--- config.mk ---
export PLATFORM = ihp-sg13g2
export DESIGN_NAME = enemy_shots_flat
export DESIGN_NICKNAME = d
export VERILOG_FILES = /design/src/rtl/enemy_shots_if.sv /design/src/rtl/enemy_shots.sv /design/src/flat_wrapper.sv
export SDC_FILE = /design/constraint.sdc
export NUM_CORES = 1
export LEC_CHECK = 0
export BUFFER_PORTS_ARGS = -buffer_cell sg13g2_buf_2
export CAP_MARGIN = 20
export CORE_MARGIN = 35
export CORE_UTILIZATION = 51
export CTS_CLUSTER_DIAMETER = 150
export DETAILED_ROUTE_END_ITERATION = 10
export HOLD_SLACK_MARGIN = 0.05
export PLACE_DENSITY_LB_ADDON = 0.05
export SYNTH_ARGS = -nofsm -noshare
export SYNTH_HDL_FRONTEND = slang
export SYNTH_SLANG_ARGS = --single-unit
--- constraint.sdc ---
create_clock -name clk_4 -period 1.3 [get_ports clk_4]
set_input_delay 0.065 -clock clk_4 [delete_from_list [all_inputs] [get_ports clk_4]]
set_output_delay 0.065 -clock clk_4 [all_outputs]
set_load 0.02 [all_outputs]
--- src/rtl/enemy_shots_if.sv ---
// Bus between the enemy-shot block and the rest of the game: enemy pose and
// hit flags in, packed shot positions and launch status out.
interface enemy_shots_if;
  logic        play;
  logic [9:0]  enemy_x;
  logic [9:0]  enemy_y;
  logic [4:0]  destroy;
  logic [45:0] proj_x;
  logic [44:0] proj_y;
  logic [4:0]  active;
  logic        fire_pulse;
  logic [7:0]  shots_fired;

  modport master (
    output play, enemy_x, enemy_y, destroy,
    input  proj_x, proj_y, active, fire_pulse, shots_fired
  );

  modport slave (
    input  play, enemy_x, enemy_y, destroy,
    output proj_x, proj_y, active, fire_pulse, shots_fired
  );
endinterface

--- src/rtl/enemy_shots.sv ---
// Enemy shot launcher: a STOP/COUNT/LAUNCH timer drops a shot below the enemy
// every FIRE_INTERVAL+1 ticks into the lowest free of five slots; live shots
// fall by SPEED per tick and retire at FLOOR_Y or when the player hits them.
// Slot y is held in 9 bits because a live shot is always below FLOOR_Y (< 512);
// all y arithmetic is done wider so a step past 511 cannot wrap.
module enemy_shots #(
  parameter int FIRE_INTERVAL = 60,
  parameter int SPEED         = 2,
  parameter int FLOOR_Y       = 470,
  parameter int DROP_OFFSET   = 10
) (
  input  logic         clk_4,
  input  logic         clr,
  enemy_shots_if.slave bus
);

  localparam logic [7:0]  LP_RELOAD = 8'(FIRE_INTERVAL - 1);
  localparam logic [10:0] LP_SPEED  = 11'(SPEED);
  localparam logic [10:0] LP_FLOOR  = 11'(FLOOR_Y);
  localparam logic [10:0] LP_DROP   = 11'(DROP_OFFSET);

  typedef enum logic [1:0] {
    ST_STOP   = 2'd0,
    ST_COUNT  = 2'd1,
    ST_LAUNCH = 2'd2
  } state_t;

  state_t      r_state;
  state_t      w_state_n;
  logic [7:0]  r_cnt;
  logic [7:0]  w_cnt_n;

  logic [45:0] r_px;
  logic [45:0] w_px_n;
  logic [8:0]  r_y   [5];
  logic [8:0]  w_y_n [5];
  logic [4:0]  r_act;
  logic [4:0]  w_act_n;
  logic        r_pulse;
  logic [7:0]  r_shots;

  logic [10:0] w_step [5];
  logic [4:0]  w_clear;
  logic [4:0]  w_free;
  logic [4:0]  w_sel_oh;
  logic [4:0]  w_load;
  logic [10:0] w_spawn_y;
  logic [8:0]  w_sat_x;
  logic        w_launch;

  // Per-slot next y after one fall step, and whether the slot goes idle this tick.
  for (genvar k = 0; k < 5; k++) begin : g_slot
    assign w_step[k]  = {2'b00, r_y[k]} + LP_SPEED;
    assign w_clear[k] = !bus.play ||
                        (r_act[k] && (bus.destroy[k] || (w_step[k] >= LP_FLOOR)));
  end

  // Lowest free slot as a one-hot (isolate lowest set bit of the free mask).
  // A hit on the chosen slot cancels the launch rather than re-targeting it.
  assign w_free    = ~r_act;
  assign w_sel_oh  = w_free & (~w_free + 5'd1);
  assign w_spawn_y = {1'b0, bus.enemy_y} + LP_DROP;
  assign w_launch  = (r_state == ST_LAUNCH) && bus.play && (|w_free) &&
                     (w_spawn_y < LP_FLOOR) && !(|(w_sel_oh & bus.destroy));
  assign w_load    = w_launch ? w_sel_oh : 5'd0;
  assign w_sat_x   = (bus.enemy_x > 10'd511) ? 9'd511 : bus.enemy_x[8:0];

  // Launch timer next-state: halting always returns to STOP.
  always_comb begin
    w_state_n = r_state;
    w_cnt_n   = r_cnt;
    if (!bus.play) begin
      w_state_n = ST_STOP;
      w_cnt_n   = LP_RELOAD;
    end else begin
      case (r_state)
        ST_STOP: begin
          w_state_n = ST_COUNT;
          w_cnt_n   = LP_RELOAD;
        end
        ST_COUNT: begin
          if (r_cnt == 8'd0) begin
            w_state_n = ST_LAUNCH;
          end else begin
            w_cnt_n = r_cnt - 8'd1;
          end
        end
        ST_LAUNCH: begin
          w_state_n = ST_COUNT;
          w_cnt_n   = LP_RELOAD;
        end
        default: begin
          w_state_n = ST_STOP;
          w_cnt_n   = LP_RELOAD;
        end
      endcase
    end
  end

  // Slot next values: clear beats launch beats movement; idle slots stay zero.
  always_comb begin
    w_px_n  = r_px;
    w_act_n = r_act;
    for (int k = 0; k < 5; k++) begin
      w_y_n[k] = r_y[k];
    end
    for (int k = 0; k < 5; k++) begin
      if (w_clear[k]) begin
        w_act_n[k] = 1'b0;
        w_y_n[k]   = 9'd0;
      end else if (w_load[k]) begin
        w_act_n[k] = 1'b1;
        w_y_n[k]   = w_spawn_y[8:0];
      end else if (r_act[k]) begin
        w_y_n[k]   = w_step[k][8:0];
      end else begin
        w_y_n[k]   = r_y[k];
      end
    end
    for (int k = 0; k < 4; k++) begin
      if (w_clear[k]) begin
        w_px_n[9*k +: 9] = 9'd0;
      end else if (w_load[k]) begin
        w_px_n[9*k +: 9] = w_sat_x;
      end else begin
        w_px_n[9*k +: 9] = r_px[9*k +: 9];
      end
    end
    if (w_clear[4]) begin
      w_px_n[45:36] = 10'd0;
    end else if (w_load[4]) begin
      w_px_n[45:36] = bus.enemy_x;
    end else begin
      w_px_n[45:36] = r_px[45:36];
    end
  end

  // Timer state register.
  always_ff @(posedge clk_4) begin
    if (clr) begin
      r_state <= ST_STOP;
      r_cnt   <= LP_RELOAD;
    end else begin
      r_state <= w_state_n;
      r_cnt   <= w_cnt_n;
    end
  end

  // Slot, strobe and launch-count registers.
  always_ff @(posedge clk_4) begin
    if (clr) begin
      r_px    <= 46'd0;
      r_act   <= 5'd0;
      r_pulse <= 1'b0;
      r_shots <= 8'd0;
      for (int k = 0; k < 5; k++) begin
        r_y[k] <= 9'd0;
      end
    end else begin
      r_px    <= w_px_n;
      r_act   <= w_act_n;
      r_pulse <= w_launch;
      r_shots <= r_shots + (w_launch ? 8'd1 : 8'd0);
      for (int k = 0; k < 5; k++) begin
        r_y[k] <= w_y_n[k];
      end
    end
  end

  assign bus.proj_x      = r_px;
  assign bus.proj_y      = {r_y[4], r_y[3], r_y[2], r_y[1], r_y[0]};
  assign bus.active      = r_act;
  assign bus.fire_pulse  = r_pulse;
  assign bus.shots_fired = r_shots;

endmodule

--- src/flat_wrapper.sv ---
// flat-port wrapper written by rule: the top's interface ports become plain ports
module enemy_shots_flat 
#(
  parameter int FIRE_INTERVAL = 60,
  parameter int SPEED         = 2,
  parameter int FLOOR_Y       = 470,
  parameter int DROP_OFFSET   = 10
)
  (clk_4, clr, bus_play, bus_enemy_x, bus_enemy_y, bus_destroy, bus_proj_x, bus_proj_y, bus_active, bus_fire_pulse, bus_shots_fired);
  enemy_shots_if bus_i ();
  input  logic clk_4;
  input  logic clr;
  input wire logic [$bits(bus_i.play)-1:0] bus_play;
  input wire logic [$bits(bus_i.enemy_x)-1:0] bus_enemy_x;
  input wire logic [$bits(bus_i.enemy_y)-1:0] bus_enemy_y;
  input wire logic [$bits(bus_i.destroy)-1:0] bus_destroy;
  output wire logic [$bits(bus_i.proj_x)-1:0] bus_proj_x;
  output wire logic [$bits(bus_i.proj_y)-1:0] bus_proj_y;
  output wire logic [$bits(bus_i.active)-1:0] bus_active;
  output wire logic [$bits(bus_i.fire_pulse)-1:0] bus_fire_pulse;
  output wire logic [$bits(bus_i.shots_fired)-1:0] bus_shots_fired;
  assign bus_i.play = bus_play;
  assign bus_i.enemy_x = bus_enemy_x;
  assign bus_i.enemy_y = bus_enemy_y;
  assign bus_i.destroy = bus_destroy;
  assign bus_proj_x = bus_i.proj_x;
  assign bus_proj_y = bus_i.proj_y;
  assign bus_active = bus_i.active;
  assign bus_fire_pulse = bus_i.fire_pulse;
  assign bus_shots_fired = bus_i.shots_fired;
  enemy_shots #(.FIRE_INTERVAL(FIRE_INTERVAL), .SPEED(SPEED), .FLOOR_Y(FLOOR_Y), .DROP_OFFSET(DROP_OFFSET)) u_core (.clk_4(clk_4), .clr(clr), .bus(bus_i));
endmodule
-- Yosys cells after proc, flatten, opt, wreduce, memory -nomap -nowiden
Memories as Yosys holds them, arrays and structs flattened.
Index checks and enable logic that the tools add are counted.
- bitwise logic cells: 11
- shifts and indexed selects: 0
- $mul: 0
- equality and inequality tests: 3
- muxes and demuxes: 28
- divide/modulo/power cells: 0
- reduce and logical (&&, ||, !) cells: 33
- add/subtract/negate cells: 9
- $lt $le $gt $ge: 7
- operator list (operator ; number):
    9-bit 2-to-1 mux ; 21
    11-bit by 9-bit greater-or-equal comparator with 1-bit output (second input constant) ; 5
    9-bit by 2-bit adder with 10-bit output (second input constant) ; 5
    2-bit OR reduction ; 7
    10-bit by 4-bit adder with 11-bit output (second input constant) ; 1
    11-bit by 9-bit < comparator with 1-bit output (second input constant) ; 1
    5-bit AND ; 2
    10-bit by 9-bit > comparator with 1-bit output (second input constant) ; 1
    1-bit logical OR ; 10
    5-bit inverter ; 2
    5-bit OR reduction ; 2
    1-bit logical AND ; 9
    8-bit adder ; 1
    8-bit zero test ; 1
    8-bit by 1-bit subtractor with 8-bit output (second input constant) ; 1
    5-bit by 1-bit adder with 5-bit output (second input constant) ; 1
    5-bit 2-to-1 mux ; 1
    1-bit OR ; 5
    1-bit 2-to-1 mux ; 4
    2-bit case mux with 2 select lines ; 1
    3-bit OR reduction ; 1
    2-bit by 1-bit equality test with 1-bit output (second input constant) ; 1
    2-bit equality test (second input constant) ; 1
    1-bit zero test ; 2
    other kinds (4) ; 5
- memories kept: 1
- bits in latches: 0
- memory bits (writable): 45
- bits in read-only memories: 0
- register bits after elaboration: 70
- bits of input ports: 28
- memory list (memory ; words ; width ; rd ports ; clocked after Yosys merged registers in ; wr ports ; line ; source):
    u_core.r_y ; 5 ; 9 ; 5 ; 0 ; 5 ; enemy_shots.sv:35 ; logic [8:0] r_y [5];

-- Longest topological paths before layout
- depth after elaboration: 12
- mapped depth: 9
- depth with buffers taken out: 5

-- Worst setup path after synthesis
No wires, ideal clock.
- path kind: register -> register
- start: register u_core.r_act[0], in the netlist u_core.bus.active[0]
- end: register u_core.r_shots[5], in the netlist u_core.bus.shots_fired[5]
- period minus slack after synthesis: 1.343 ns
- cell stages (with the launch flop): 10
- data arrival time: 1.217 ns
- slack: -0.043 ns
- buffers on the path: 4
- cells stage by stage: dfrbpq_1 -> buf_16 -> nand2b_2 -> nand4_1 -> buf_4 -> or4_1 -> buf_4 -> buf_4 -> nand3b_1 -> a21oi_1
- cells in the longest elaborated chain, start to end: 10
- ends and longest elaborated chain (what ; line ; source):
    start: declaration ; enemy_shots.sv:37 ; logic [4:0] r_act;
    start signal: assignment ; enemy_shots.sv:161 ; r_act <= w_act_n;
    5-bit inverter * ; enemy_shots.sv:60 ; assign w_free = ~r_act;
    5-bit inverter ; enemy_shots.sv:61 ; assign w_sel_oh = w_free & (~w_free + 5'd1);
    5-bit by 1-bit adder with 5-bit output ; enemy_shots.sv:61 ;
    5-bit AND ; enemy_shots.sv:61 ;
    5-bit AND ; enemy_shots.sv:64 ; (w_spawn_y < LP_FLOOR) && !(|(w_sel_oh & bus.destroy));
    5-bit OR reduction ; enemy_shots.sv:64 ;
    1-bit zero test ; enemy_shots.sv:64 ;
    1-bit logical AND * ; enemy_shots.sv:64 ;
    1-bit 2-to-1 mux * ; enemy_shots.sv:163 ; r_shots <= r_shots + (w_launch ? 8'd1 : 8'd0);
    8-bit adder * ; enemy_shots.sv:163 ;
    end signal: assignment ; enemy_shots.sv:163 ;
    end: declaration ; enemy_shots.sv:40 ; logic [7:0] r_shots;
Mark *: on every way between the ends. The rest lies on a longest branch, timed or not.
A chain may end at the register's enable or synchronous reset.

==> impl_metrics.tcl <==
set metrics [dict create \
    syn_inst 698 \
    ys_top_cells_by_count "dfrbpq_1, nor3_1, nor2_1" \
    clock_sinks 115 \
    ys_seq_elements 115 \
    yosysUniqueCellTypes 37 \
    insertion_delay_ps 360 \
    hp-class "input pin to flop" \
    pin_count 133 \
    status "finished, violations left" \
    dp_hpwl_um 22700 \
    area_growth_pct 41.1 \
    arrival_ps 1530 \
    design_area_um2 15800 \
    drv_fanout 1 \
    drt-total-wl_um 29500 \
    cts_htree_levels 5 \
    vias_per_cell 5.71 \
    hold_violations 0 \
    fill_cells 929 \
    finalSetupTns_ps 0 \
    place_ws_ps -47.5 \
    end_kind "flop" \
    power_leakage_nw 460 \
    max_freq_ghz 0.777 \
    cp_max_fo 8 \
    cap_violations 0 \
    ir_worst_vdd_mv 22.0 \
    placedCellCount 971 \
    dr.first_iter.drc_count 455 \
    path_clk_slew_ps 30 \
    clock_skew_ps 4.37 \
    yosys.area.top_type "dfrbpq_1" \
    tap_cells 0 \
    layout_setup_ws_ps 13.0 \
    grt_overflow_total 0 \
    required_ps 1540 \
    start_util 0.527 \
    grt_pass1_wl_um 43000 \
    yosysWarnings 2 \
    antenna_found_initial 0 \
    yosys.area.top_type_share 0.504 \
    max_slew.worst_pin.slew_ps 312 \
    drtAntennaViolNets 0 \
    syn_avg_cell_area_um2 16.0 \
    gr-usage-all-layers 0.0789 \
    post-route-period-util 0.990 \
    max_slew_margin 0.876 \
    place_area_um2 13400 \
    hold_slack_ps 105 \
    post-route-util 0.743 \
    dieWidth_um 218 \
    syn_area_um2 11200 \
    final_cells 1073 \
    vias 6129 \
    synthFlopType "dfrbpq_1" \
    cp-start-kind "flop" \
    die_h_um 218 \
    core_area_um2 21200 \
    slew_violations 0 \
    grt_pass1_vias 5887 \
    cts_tree "built" \
    synth_area_leaders "dfrbpq_1, nor3_1, a21oi_1" \
    grt_max_degree 17 \
    diodes 0 \
    clock_path_buffers 3 \
    worstSetupPathType "flop to flop" \
    synth_seq_area_share 0.504 \
    period_minus_slack_ps 1290 \
    grt_setup_unrepaired "yes" \
    cts_buffers 49 \
    violations "max-fanout violations" \
    setup_viol 0 \
    drcViolationCount 0 \
    wl_per_cell_um 27.5 \
    drive_above_1_share 0.264 \
    place_congestion 0.554 \
    die_area_um2 47600 \
    portBuffers 132 \
    drtPass1Iterations 5 \
    yosysMostFrequentCell "dfrbpq_1" \
    p_total_mw 10.2 \
    fin_nets 1090 \
    cts_root_buffer "buf_8" \
    rows 38 \
    power_density_nw_per_um2 644 \
]
[report_power, final]
part	switching, mW	internal (mW)
sequential	0.00105	4.78
clock	1.44	3.67
combinational	0.193	0.0917
[layout make-up]
type | instances | area, um^2 | area share
Timing Repair Buffer | 254 | 2590 | 0.164
Tie cell | 115 | 835 | 0.0529
Sequential cell | 115 | 5640 | 0.357
Inverter | 29 | 158 | 0.0100
Multi-Input combinational cell | 498 | 4990 | 0.316
Clock buffer | 49 | 1500 | 0.0953
Clock inverter | 13 | 70.8 | 0.00448
[per-layer routing]
metal | global-route usage | vias up | wire length, um
Metal5 | 0 | - | 8
Metal2 | 0.201 | 2789 | 15800
Metal4 | 0.00224 | 2 | 1270
Metal3 | 0.121 | 219 | 12500
Metal1 | - | 3119 | -
[path summary, 6_finish.rpt]
kind | to | from | cells after the start | slack, ps
worst min-delay path | u_core.r_y[0][35] | bus_enemy_y[8] | 5 | 100
worst max-delay path | u_core.r_y[0][38] | u_core.bus.active[0] | 7 | 10
worst min register to register | u_core.r_y[0][36] | u_core.r_y[0][36] | 2 | 300
worst max register to register | u_core.r_y[0][38] | u_core.bus.active[0] | 7 | 10
[layout by cell type (no fill, tap or decap), types with 12 or more instances in the layout]
cell	synthesis	final
buf_2	17	154
tiehi	1	115
dfrbpq_1	115	114
nor2_1	83	79
nor3_1	85	69
a21oi_1	69	63
buf_1	25	61
nand2_1	54	53
buf_8	3	43
inv_1	29	42
nand3_1	33	33
o21ai_1	31	31
dlygate4sd3_1	0	19
nor3_2	2	18
buf_16	1	18
and2_1	17	17
a21oi_2	10	16
xnor2_1	12	12
[sequential cells by signal, summed over array words and instances (netlist names)]
register and flops:
u_core.r_y 45, u_core.r_state 2, u_core.bus.active 5, u_core.r_cnt 8, u_core.bus.shots_fired 8, u_core.bus.proj_x 46, u_core.bus.fire_pulse 1
[cell families after synthesis]
logic type,share of synthesized area
flip-flops,0.504
XOR/XNOR,0.0272
multiplexers,0.0178
AND/OR/NAND/NOR,0.278
buffers and inverters,0.0662
AO/OA/AOI/OAI,0.107
other,0.000649
[timing repair]
item,CTS,global route
hold buffers,19,0
endpoints found under the hold margin,68,0
setup buffers,2,20
pin swaps,4,27
resized for setup,1,55
setup endpoints to repair,43,85
[critical path, cell delays in order, from the launching register on]
cell	delay [ps]
dfrbpq_2	210
nand2b_2	100
nand4_1	130
buf_4	140
or4_1	290
buf_1	110
mux2_1	130
nor2_1	50
(Power assumes the default switching activity.)
